[src/rtl/gpio_edge_irq_pkg.sv]
// Shared defaults for the GPIO input path, also used by GPIO_core.
// Keeping them here gives both blocks the same reset-time configuration.
package gpio_edge_irq_pkg;

  localparam int DEFAULT_WIDTH_PORT      = 8;
  localparam int DEFAULT_DEBOUNCE_CYCLES = 4;
  localparam int DEFAULT_CNT_W           = 3;

endpackage

[src/rtl/gpio_edge_irq_debounce_bit.sv]
// One GPIO bit: 2-flop synchronizer, debounce counter and accepted level.
// upd_o strobes for one cycle when the next edge will load a new level.
module gpio_edge_irq_debounce_bit
  import gpio_edge_irq_pkg::*;
#(
  parameter int DEBOUNCE_CYCLES = DEFAULT_DEBOUNCE_CYCLES,
  parameter int CNT_W           = DEFAULT_CNT_W
) (
  input  logic clk_i,
  input  logic resetn_i,
  input  logic pin_i,
  output logic sample_o,
  output logic level_o,
  output logic upd_o
);

  localparam logic [CNT_W-1:0] CNT_LAST = CNT_W'(DEBOUNCE_CYCLES - 1);

  logic             sync1;
  logic             sync2;
  logic             level;
  logic [CNT_W-1:0] cnt;
  logic             mismatch;

  assign mismatch = (sync2 != level);
  assign upd_o    = mismatch && (cnt == CNT_LAST);
  assign sample_o = sync2;
  assign level_o  = level;

  // cnt counts consecutive mismatching synced samples; any agreement restarts it.
  always_ff @(posedge clk_i or negedge resetn_i) begin
    if (!resetn_i) begin
      sync1 <= 1'b0;
      sync2 <= 1'b0;
      level <= 1'b0;
      cnt   <= '0;
    end else begin
      sync1 <= pin_i;
      sync2 <= sync1;
      if (!mismatch) begin
        cnt <= '0;
      end else if (cnt == CNT_LAST) begin
        level <= sync2;
        cnt   <= '0;
      end else begin
        cnt <= cnt + CNT_W'(1);
      end
    end
  end

endmodule

[src/rtl/gpio_edge_irq.sv]
// Debounced GPIO input levels with per-bit edge qualification,
// sticky pending flags and one maskable, registered interrupt line.
module gpio_edge_irq
  import gpio_edge_irq_pkg::*;
#(
  parameter int WIDTH_PORT      = DEFAULT_WIDTH_PORT,
  parameter int DEBOUNCE_CYCLES = DEFAULT_DEBOUNCE_CYCLES,
  parameter int CNT_W           = DEFAULT_CNT_W
) (
  input  logic                  clk_i,
  input  logic                  resetn_i,
  input  logic [WIDTH_PORT-1:0] gpio_i,
  input  logic [WIDTH_PORT-1:0] rise_en_i,
  input  logic [WIDTH_PORT-1:0] fall_en_i,
  input  logic [WIDTH_PORT-1:0] mask_i,
  input  logic [WIDTH_PORT-1:0] clr_i,
  output logic [WIDTH_PORT-1:0] level_o,
  output logic [WIDTH_PORT-1:0] pending_o,
  output logic                  irq_o
);

  logic [WIDTH_PORT-1:0] sample;
  logic [WIDTH_PORT-1:0] upd;
  logic [WIDTH_PORT-1:0] rise;
  logic [WIDTH_PORT-1:0] fall;
  logic [WIDTH_PORT-1:0] pending;
  logic [WIDTH_PORT-1:0] pending_next;
  logic                  irq;

  for (genvar i = 0; i < WIDTH_PORT; i++) begin : g_bit
    gpio_edge_irq_debounce_bit #(
      .DEBOUNCE_CYCLES(DEBOUNCE_CYCLES),
      .CNT_W          (CNT_W)
    ) u_debounce (
      .clk_i   (clk_i),
      .resetn_i(resetn_i),
      .pin_i   (gpio_i[i]),
      .sample_o(sample[i]),
      .level_o (level_o[i]),
      .upd_o   (upd[i])
    );
  end

  // The new level equals the synced sample on the update cycle, so it gives the direction.
  assign rise = upd & sample & rise_en_i;
  assign fall = upd & ~sample & fall_en_i;

  // Sets are ORed in after the clear so a coincident event is never lost.
  assign pending_next = (pending & ~clr_i) | rise | fall;

  always_ff @(posedge clk_i or negedge resetn_i) begin
    if (!resetn_i) begin
      pending <= '0;
      irq     <= 1'b0;
    end else begin
      pending <= pending_next;
      irq     <= |(pending & mask_i);
    end
  end

  assign pending_o = pending;
  assign irq_o     = irq;

endmodule

[config.mk]
export PLATFORM = asap7
export DESIGN_NAME = gpio_edge_irq
export DESIGN_NICKNAME = d
export VERILOG_FILES = /design/src/rtl/gpio_edge_irq_pkg.sv /design/src/rtl/gpio_edge_irq_debounce_bit.sv /design/src/rtl/gpio_edge_irq.sv
export SDC_FILE = /design/constraint.sdc
export NUM_CORES = 1
export LEC_CHECK = 0
export BUFFER_PORTS_ARGS = -buffer_cell BUFx2_ASAP7_75t_R
export CORE_ASPECT_RATIO = 1.25
export CORE_UTILIZATION = 30
export CORNER = BC
export CTS_CLUSTER_DIAMETER = 10
export CTS_CLUSTER_SIZE = 30
export DETAILED_ROUTE_END_ITERATION = 12
export GPL_TIMING_DRIVEN = 0
export PLACE_DENSITY_LB_ADDON = 0.3
export SLEW_MARGIN = 20
export SYNTH_ARGS = -nofsm -noshare
export SYNTH_HDL_FRONTEND = slang
export SYNTH_SLANG_ARGS = --single-unit
[constraint.sdc]
# times in ps, capacitances in fF
create_clock -name clk_i -period 140 [get_ports clk_i]
set_clock_uncertainty 10 [all_clocks]
set_input_delay 0 -clock clk_i [delete_from_list [all_inputs] [get_ports clk_i]]
set_output_delay 0 -clock clk_i [all_outputs]
set_load 1 [all_outputs]
# --- Yosys cells after proc, flatten, opt, wreduce, memory -nomap -nowiden ---
# Index checks and enable logic that the tools add are counted.
word_totals:
  reg_bits: 57
  word_cells: 101
  in_bits: 42
  output_inout_bits: 17
op_classes:
  eq_ne: 16
  n_addsub: 8
  reduce_logical: 17
  n_bitwise: 10
  muxes: 16
op_table:
  columns: ["op", "n"]
  rows:
  - ["8-bit bitwise AND", 6]
  - ["3-bit two-way mux", 16]
  - ["3-bit by 1-bit adder with 3-bit output, second input constant", 8]
  - ["3-bit by 2-bit == test with 1-bit output, second input constant", 8]
  - ["8-bit inverter", 2]
  - ["8-bit OR", 2]
  - ["2-bit AND reduction", 8]
  - ["1-bit logical AND", 8]
  - ["1-bit inequality test", 8]
  - ["8-bit OR reduction", 1]

# --- Logic depth before layout (Yosys ltp) ---
# Gate-level depths: netlist of run 1.
logic_depth:
  depth_word: 6
  depth_mapped: 4
  ltp_nobuf: 4

# --- Hierarchy ---
# From an unflattened synthesis of run 1, not the netlist that was laid out.
hier_totals:
  hier_cells: 232
  hier_area_um2: 36.246
modules_own_cells:
  columns: ["mod", "seq_area_each_um2", "n_inst", "area_each_um2", "cells_each"]
  rows:
  - ["gpio_edge_irq_debounce_bit", 2.274, 8, 3.558, 21]
  - ["gpio_edge_irq", 3.412, 1, 7.786, 64]

# --- Least setup slack after synthesis of run 1 ---
# OpenSTA, ideal clock, no wires.
synth_path:
  path_kind: "register to register"
  from: "register g_bit[7].u_debounce.cnt[0]"
  to: "register g_bit[7].u_debounce.level"
  synth_period_minus_slack_ps: 126.0
  stages_incl_launch_ff: 4
  arrival_time_ps: 101.4
  required_time_ps: 115.3
  setup_time_ps: 14.7
  path_buffers: 0
  path_slack_ps: 14.0
  path_cell_list: "DFFASRHQNx1 OR3x1 NAND2x1 OA21x2"
synth_via:
  elab_chain_cells: 2
synth_lines:
  columns: ["element", "line", "text"]
  rows:
  - ["start: declaration", "gpio_edge_irq_debounce_bit.sv:22", "logic [CNT_W-1:0] cnt;"]
  - ["start signal: assignment", "gpio_edge_irq_debounce_bit.sv:46", "cnt <= cnt + CNT_W'(1);"]
  - ["3-bit by 2-bit == test with 1-bit output", "gpio_edge_irq_debounce_bit.sv:42", "end else if (cnt == CNT_LAST) begin"]
  - ["2-bit AND reduction (no line)", null, null]
  - ["end signal: assignment", "gpio_edge_irq_debounce_bit.sv:43", "level <= sync2;"]
  - ["end: declaration", "gpio_edge_irq_debounce_bit.sv:21", "logic level;"]
# No other way between the ends.
# A chain may end at the register's enable or synchronous reset.

# --- Worst setup path in the final report of run 1 ---
layout_path:
  from: "register g_bit[4].u_debounce.level"
  to: "register pending[4], in the netlist pending_o[4]"
layout_via:
  elab_chain_cells: 6
  word_cells_on_any_way: 8
  cone_classes: "eq/ne (1); bitwise (6); reduce/logical (1)"
layout_lines:
  columns: ["element", "line", "text"]
  rows:
  - ["start: declaration", "gpio_edge_irq_debounce_bit.sv:21", null]
  - ["start signal: assignment", "gpio_edge_irq_debounce_bit.sv:43", null]
  - ["1-bit inequality test (*)", "gpio_edge_irq_debounce_bit.sv:25", "assign mismatch = (sync2 != level);"]
  - ["1-bit logical AND (*)", "gpio_edge_irq_debounce_bit.sv:26", "assign upd_o = mismatch && (cnt == CNT_LAST);"]
  - ["8-bit bitwise AND (2 in a row)", "gpio_edge_irq.sv:45", "assign rise = upd & sample & rise_en_i;"]
  - ["8-bit OR", "gpio_edge_irq.sv:49", "assign pending_next = (pending & ~clr_i) | rise | fall;"]
  - ["8-bit OR (*)", "gpio_edge_irq.sv:49", null]
  - ["net pending_next[4]", "gpio_edge_irq.sv:27", "logic [WIDTH_PORT-1:0] pending_next;"]
  - ["end signal: assignment", "gpio_edge_irq.sv:56", "pending <= pending_next;"]
  - ["end: declaration", "gpio_edge_irq.sv:26", "logic [WIDTH_PORT-1:0] pending;"]
# The timed path passes the listed nets; every way through them passes the cells marked *.

==> run_results.csv, run 1 <==
group,metric,value,unit
outcome,outcome,"completed",
drt,wl,711,um
worst_setup_path,path_depth,5,
die,fp.dieH,14.2,um
global_routing,grt_start_max_net_pins,45,
synthesis,synth_comb_area_leader,"simple AND/OR/NAND/NOR gates",
worst_hold_path,min_from,"gpio_i[7]",
worst_setup_path,crit_path_cell_trace,"INVx2 -> BUFx3 -> AND3x1 -> NOR2x1 -> OAI22x1",
drt,wirelength_m2,268,um
global_routing,grt_overflow,0,
worst_setup_path,cp_max_fo,3,
worst_setup_path,cpLargestDelayFamily,"flip-flops",
power,ir_worst_vdd,10200,uV
worst_setup_path,reg2reg_to,"pending_o[4]$_DFF_PN0_",
synthesis,synthCells,212,
worst_setup_path,cpPeakStageDelay,50,ps
cts,h-tree-depth,3,
finish,fin_area,57.8,um2
synthesis,ys_warn_count,1,
die,die_x,11.8,um
cts,cts_resized,0,
drt,drc,0,
finish,final_cells,578,
placed_design,gp_routability_congestion,0.493,
sta,rsz0062_at_grt,"no",
worst_setup_path,critPathKind,"reg -> reg",
sta,timing.slew.headroom,52.8,%
power,power_density,39800,nW/um2
worst_setup_path,regToRegSetupSlack,3,ps
synthesis,synth_area,35.7,um2
power,p_int,1.61,mW
placed_design,dp_hpwl,434,um
die,core_area,115,um2
drt,wl_m3,348,um
synthesis,synthAdderAreaFrac,0,%
drt,vias_per_cell,4.86,
drt,first_pass_iters,2,
synthesis,synth_compound_area_share,10.6,%
worst_setup_path,reg2reg_depth,5,
worst_hold_path,hold_class,"in -> reg",
finish,layout_common_cells,"BUFx2 (206), DFFASRHQNx1 (57), TIEHIx1 (57)",
finish,final_util,50.1,%
power,p_sw_share,29.9,%
worst_hold_path,hold_depth,6,
sta,slew_viol_final,0,
sta,post-route-period-util,97.7,%
synthesis,yosysSeqAreaShare,60.6,%
synthesis,synthSimpleGateAreaFrac,14.0,%
finish,layout_commonest_cell,"BUFx2",
worst_setup_path,cp_data_arrival_time,157,ps
power,seq_power_share,36.4,%
finish,n_antenna_cell,0,
worst_hold_path,hold_end,"g_bit[7].u_debounce.sync1$_DFF_PN0_",
global_routing,grt_pass1_vias,2611,
die,start_util,30.9,%
sta,setup_slack,3.20,ps
synthesis,syn_avg_cell_area,0.168,um2
sta,hold_violations,0,
cts,clk_pin_slew_worst_paths,14,ps
cts,cts_buffers,9,
worst_setup_path,required,160,ps
sta,fmax,7.31,GHz
worst_setup_path,reg2reg_from,"g_bit[4].u_debounce.level_o$_DFFE_PN0P_",
drt,via_count,2808,
placed_design,placed_area,44.9,um2
cts,cts-root-buf,"BUFx4",
worst_setup_path,cpMaxStageDelayCell,"DFFASRHQNx1",
drt,dr_wl_m4,64,um
cts,clk_latency,45,ps
cts,clock_path_buffers,2,
synthesis,yosys.cell_types.count,18,
global_routing,grt_pass1_wl,1100,um
drt,ant_nets,0,
finish,drive_gt1_share,60.0,%
synthesis,ys_seq_elements,57,
power,combinationalPowerShare,40.0,%
sta,finalSetupTns,0,ps
cts,cts_sinks,57,
placed_design,dp.cells,414,
worst_setup_path,cp-start-kind,"register",
finish,final_net_count,528,
sta,tightest_slew,151,ps
finish,area_delta_synth_final,62.1,%
sta,layout_min_cycle_time,137,ps
drt,wl_per_cell,1.23,um
global_routing,grt_util_all_layers,5.23,%
synthesis,synth-xor-area-share,7.20,%
placed_design,dp_slack,9.91,ps
drt,drt_iter0_drc,68,
power,clkPwrFrac,23.6,%
worst_setup_path,cp-end-kind,"register",
die,num_io_pins,59,
cts,cts_tree,"built",
sta,whs,2.73,ps
flow_run,maxCapViolCount,0,
power,switchingPower,688,uW
power,power,2.30,mW
worst_setup_path,cp_num_buf_inv,2,
power,leakage,27.8,nW
placed_design,io_buffers,58,
die,die_area,167,um2
die,num_rows,44,
sta,finalSetupViolCount,0,
state kept, by name, indices dropped and copies added (netlist names):
register                   count
g_bit.u_debounce.cnt          24
g_bit.u_debounce.level_o       8
g_bit.u_debounce.sample_o      8
g_bit.u_debounce.sync1         8
irq_o                          1
pending_o                      8
worst min-delay path, stage by stage:
cell and delay, ps:
BUFx2 10, BUFx2 12, BUFx2 12, BUFx2 12, BUFx2 12, BUFx2 12
synthesized netlist by cell type:
library cell,number,share of area (%)
OR3x1,4,0.98
AO22x1,4,1.5
OA211x2,8,2.6
BUFx2,8,1.6
INVx2,13,2.1
INVx1,25,3.1
TIEHIx1,1,0.12
NOR2x1,12,2.9
OAI22x1,8,3.3
AND3x1,16,3.9
NAND2x1,8,2.0
DFFASRHQNx1,57,61
INVx3,3,0.61
OA21x2,8,2.3
AND2x2,16,3.9
OR4x1,1,0.29
AO21x1,4,0.98
XOR2x2,16,7.2
cell type report:
type / instances / area, um2
tie: 57 / 2.49
inverter: 41 / 2.07
sequential: 57 / 21.6
timing repair buffer: 215 / 15.8
multi-input combinational: 105 / 11.4
clock inverter: 1 / 0.0729
tap: 88 / 2.57
fill: 573 / 57.6
clock buffer: 14 / 1.85
power by group through the flow:
stage | registers, mW | logic (mW) | clock network, mW
global route | 0.849 | 0.965 | 0.573
finish | 0.838 | 0.920 | 0.543
floorplan | 0.856 | 0.622 | 0
detailed placement | 0.875 | 0.760 | 0
CTS | 0.838 | 0.929 | 0.557
global placement | 0.871 | 0.756 | 0
timing repair:
action / 4_1_cts / 5_1_grt
gates cloned: 0 / 0
hold endpoints to repair: 74 / 9
hold buffers: 102 / 46
setup buffers: 9 / 0
endpoints found under the setup margin: 8 / 7
worst max-delay path by stage:
stage | startpoint | to | slack, ps
CTS | g_bit[0].u_debounce.level_o$_DFFE_PN0P_ | level_o[0] | 0.2
global placement | g_bit[1].u_debounce.cnt[0]$_DFF_PN0_ | g_bit[1].u_debounce.level_o$_DFFE_PN0P_ | 10
detailed placement | g_bit[7].u_debounce.cnt[0]$_DFF_PN0_ | g_bit[7].u_debounce.level_o$_DFFE_PN0P_ | 10
floorplan | g_bit[7].u_debounce.cnt[0]$_DFF_PN0_ | g_bit[7].u_debounce.level_o$_DFFE_PN0P_ | 14
global route | g_bit[4].u_debounce.sample_o$_DFF_PN0_ | pending_o[4]$_DFF_PN0_ | 0.03
finish | g_bit[4].u_debounce.level_o$_DFFE_PN0P_ | pending_o[4]$_DFF_PN0_ | 3
layer usage:
metal / GRT usage [%] / share of wire [%]
M4: 2.37 / 9.0
M5: 2.48 / 4.2
M2: 10.7 / 38
M7: 0 / 0
M3: 10.2 / 49
M6: 0 / 0
logic make-up (layout without fill, tap and decap cells):
family	Yosys count	count (layout)
xor gates and xnor gates	16	16
DFF	57	57
AOI/OAI and AO/OA	32	32
other	1	57
buffers and inverters	49	271
and+or+nand+nor	57	57
(Power assumes the default switching activity.)
==> run 2: changes to the inputs <==
--- a/config.mk
+++ b/config.mk
@@ -14,6 +14,7 @@
 export DETAILED_ROUTE_END_ITERATION = 12
 export GPL_TIMING_DRIVEN = 0
 export PLACE_DENSITY_LB_ADDON = 0.3
+export SETUP_SLACK_MARGIN = 15.0
 export SLEW_MARGIN = 20
 export SYNTH_ARGS = -nofsm -noshare
 export SYNTH_HDL_FRONTEND = slang
==> run_results.csv, run 2 (same netlist as run 1, synthesis figures left out) <==
group,metric,value,unit
outcome,outcome,"completed",
finish,fin_area,61.3,um2
drt,drc,0,
cts,cts_sinks,57,
power,power_density,41400,nW/um2
finish,largest_register_ffs,24,
finish,final_net_count,564,
worst_setup_path,critPathKind,"reg -> out",
drt,wl,736,um
power,ir_worst_vdd,10700,uV
drt,first_pass_iters,2,
power,leakage,31.8,nW
worst_setup_path,reg2reg_from,"g_bit[5].u_debounce.level_o$_DFFE_PN0P_",
sta,post-route-period-util,97.2,%
finish,drive_gt1_share,62.7,%
die,fp.dieH,14.2,um
finish,layout_common_cells,"BUFx2 (189), BUFx3 (61), DFFASRHQNx1 (57), TIEHIx1 (57), INVx1 (25)",
worst_setup_path,crit_path_cell_trace,"INVx2 -> BUFx3 -> BUFx3",
sta,timing.slew.headroom,42.8,%
worst_setup_path,cpMaxStageDelayCell,"DFFASRHQNx1",
global_routing,grt_start_max_net_pins,55,
worst_setup_path,cpPeakStageDelay,48,ps
drt,ant_nets,0,
cts,cts_tree,"built",
placed_design,dp_slack,10.0,ps
cts,clk_latency,44,ps
placed_design,placed_area,44.9,um2
cts,clk_pin_slew_worst_paths,14,ps
die,start_util,30.9,%
worst_hold_path,hold_class,"in -> reg",
worst_setup_path,regToRegSetupSlack,5,ps
die,die_area,167,um2
die,num_rows,44,
worst_setup_path,cp_max_fo,2,
sta,rsz0062_at_grt,"yes",
finish,layout_commonest_cell,"BUFx2",
global_routing,grt_pass1_wl,1150,um
cts,cts_buffers,9,
worst_setup_path,crit_start,"g_bit[3].u_debounce.level_o$_DFFE_PN0P_",
worst_setup_path,worst_path_most_repeated_cell,"BUFx3",
power,power,2.54,mW
flow_run,maxCapViolCount,0,
global_routing,grt_util_all_layers,5.38,%
finish,n_antenna_cell,0,
placed_design,gp_routability_congestion,0.505,
sta,slew_viol_final,0,
die,core_area,115,um2
placed_design,dp_hpwl,423,um
cts,cts-root-buf,"BUFx4",
drt,wl_per_cell,1.20,um
worst_hold_path,hold_depth,6,
drt,drt_iter0_drc,74,
drt,via_count,2967,
global_routing,grt_overflow,0,
placed_design,dp.cells,414,
die,num_io_pins,59,
cts,h-tree-depth,3,
worst_setup_path,cp-end-kind,"primary output",
worst_hold_path,hold_end,"g_bit[2].u_debounce.sync1$_DFF_PN0_",
sta,fmax,7.35,GHz
finish,area_delta_synth_final,71.8,%
global_routing,grt_pass1_vias,2832,
worst_setup_path,reg2reg_to,"g_bit[5].u_debounce.cnt[2]$_DFF_PN0_",
finish,max_flop_register,"g_bit.u_debounce.cnt",
sta,whs,2.67,ps
sta,hold_violations,0,
worst_setup_path,reg2reg_depth,3,
finish,fill_cells,558,
worst_setup_path,cp-start-kind,"register",
finish,final_cells,614,
finish,register_area,21.6,um2
finish,multi_input_area,11.4,um2
cts,clock_path_buffers,2,
worst_setup_path,required,130,ps
worst_hold_path,min_from,"gpio_i[2]",
sta,layout_min_cycle_time,136,ps
sta,tightest_slew,183,ps
sta,setup_slack,3.94,ps
die,die_x,11.8,um
drt,vias_per_cell,4.83,
sta,finalSetupViolCount,0,
placed_design,io_buffers,58,
worst_setup_path,cp_data_arrival_time,126,ps
-- run 2: cell types whose count changed in the layout (fill, tap and decap cells not counted), sizes merged --
| cell | before | now |
|---|---|---|
| BUF | 229 | 265 |
-- run 2: how the worst max path moves through the flow --
stage	endpoint	slack [ps]	depth (start not counted)
2_1_floorplan	g_bit[1].u_debounce.level_o$_DFFE_PN0P_	14	3
3_3_place_gp	g_bit[1].u_debounce.level_o$_DFFE_PN0P_	10	3
3_5_place_dp	g_bit[5].u_debounce.level_o$_DFFE_PN0P_	10	3
4_1_cts	level_o[5]	3	3
5_1_grt	level_o[5]	-1	3
6_report	level_o[3]	4	3
-- run 2: through the flow --
stage / util [%] / setup TNS, ps
after floorplan: - / 0
after global placement: 38.9 / 0
after detailed placement: 38.9 / 0
after CTS: 50.0 / 0
after global routing: 53.1 / -5.77
final: 53.1 / 0
-- run 2: layout make-up --
cell class	count	share of cell area, %
inverter	41	3.38
sequential	57	35.3
buffer	8	1.14
timing repair buffer	243	30.3
tap	88	4.19
clock inverter	1	0.119
tie	57	4.07
multi-input combinational	105	18.5
clock buffer	14	3.02
-- run 2: critical path, delay by kind of cell, from the launching register on --
kind     cells  cell delay, ps
flops        1              48
buf+inv      3              33
-- run 2: repair_timing --
| item | 4_1_cts | 5_1_grt |
|---|---|---|
| endpoints found under the hold margin | 74 | 9 |
| hold buffers | 103 | 44 |
| endpoints found under the setup margin | 34 | 55 |
| pin swaps | 16 | 16 |
| setup buffers | 35 | 3 |
| gates resized for setup | 21 | 4 |
-- run 2: report_power, final --
| part | switching (mW) | internal [mW] |
|---|---|---|
| sequential | 0.118 | 0.695 |
| combinational | 0.402 | 0.774 |
| clock | 0.214 | 0.331 |
-- run 2: metal layers --
layer / global-route usage [%] / wire [um]
M2: 10.2 / 274
M6: 0 / 0
M3: 11.0 / 369
M4: 2.11 / 56
M5: 3.16 / 35
M7: 0 / 0
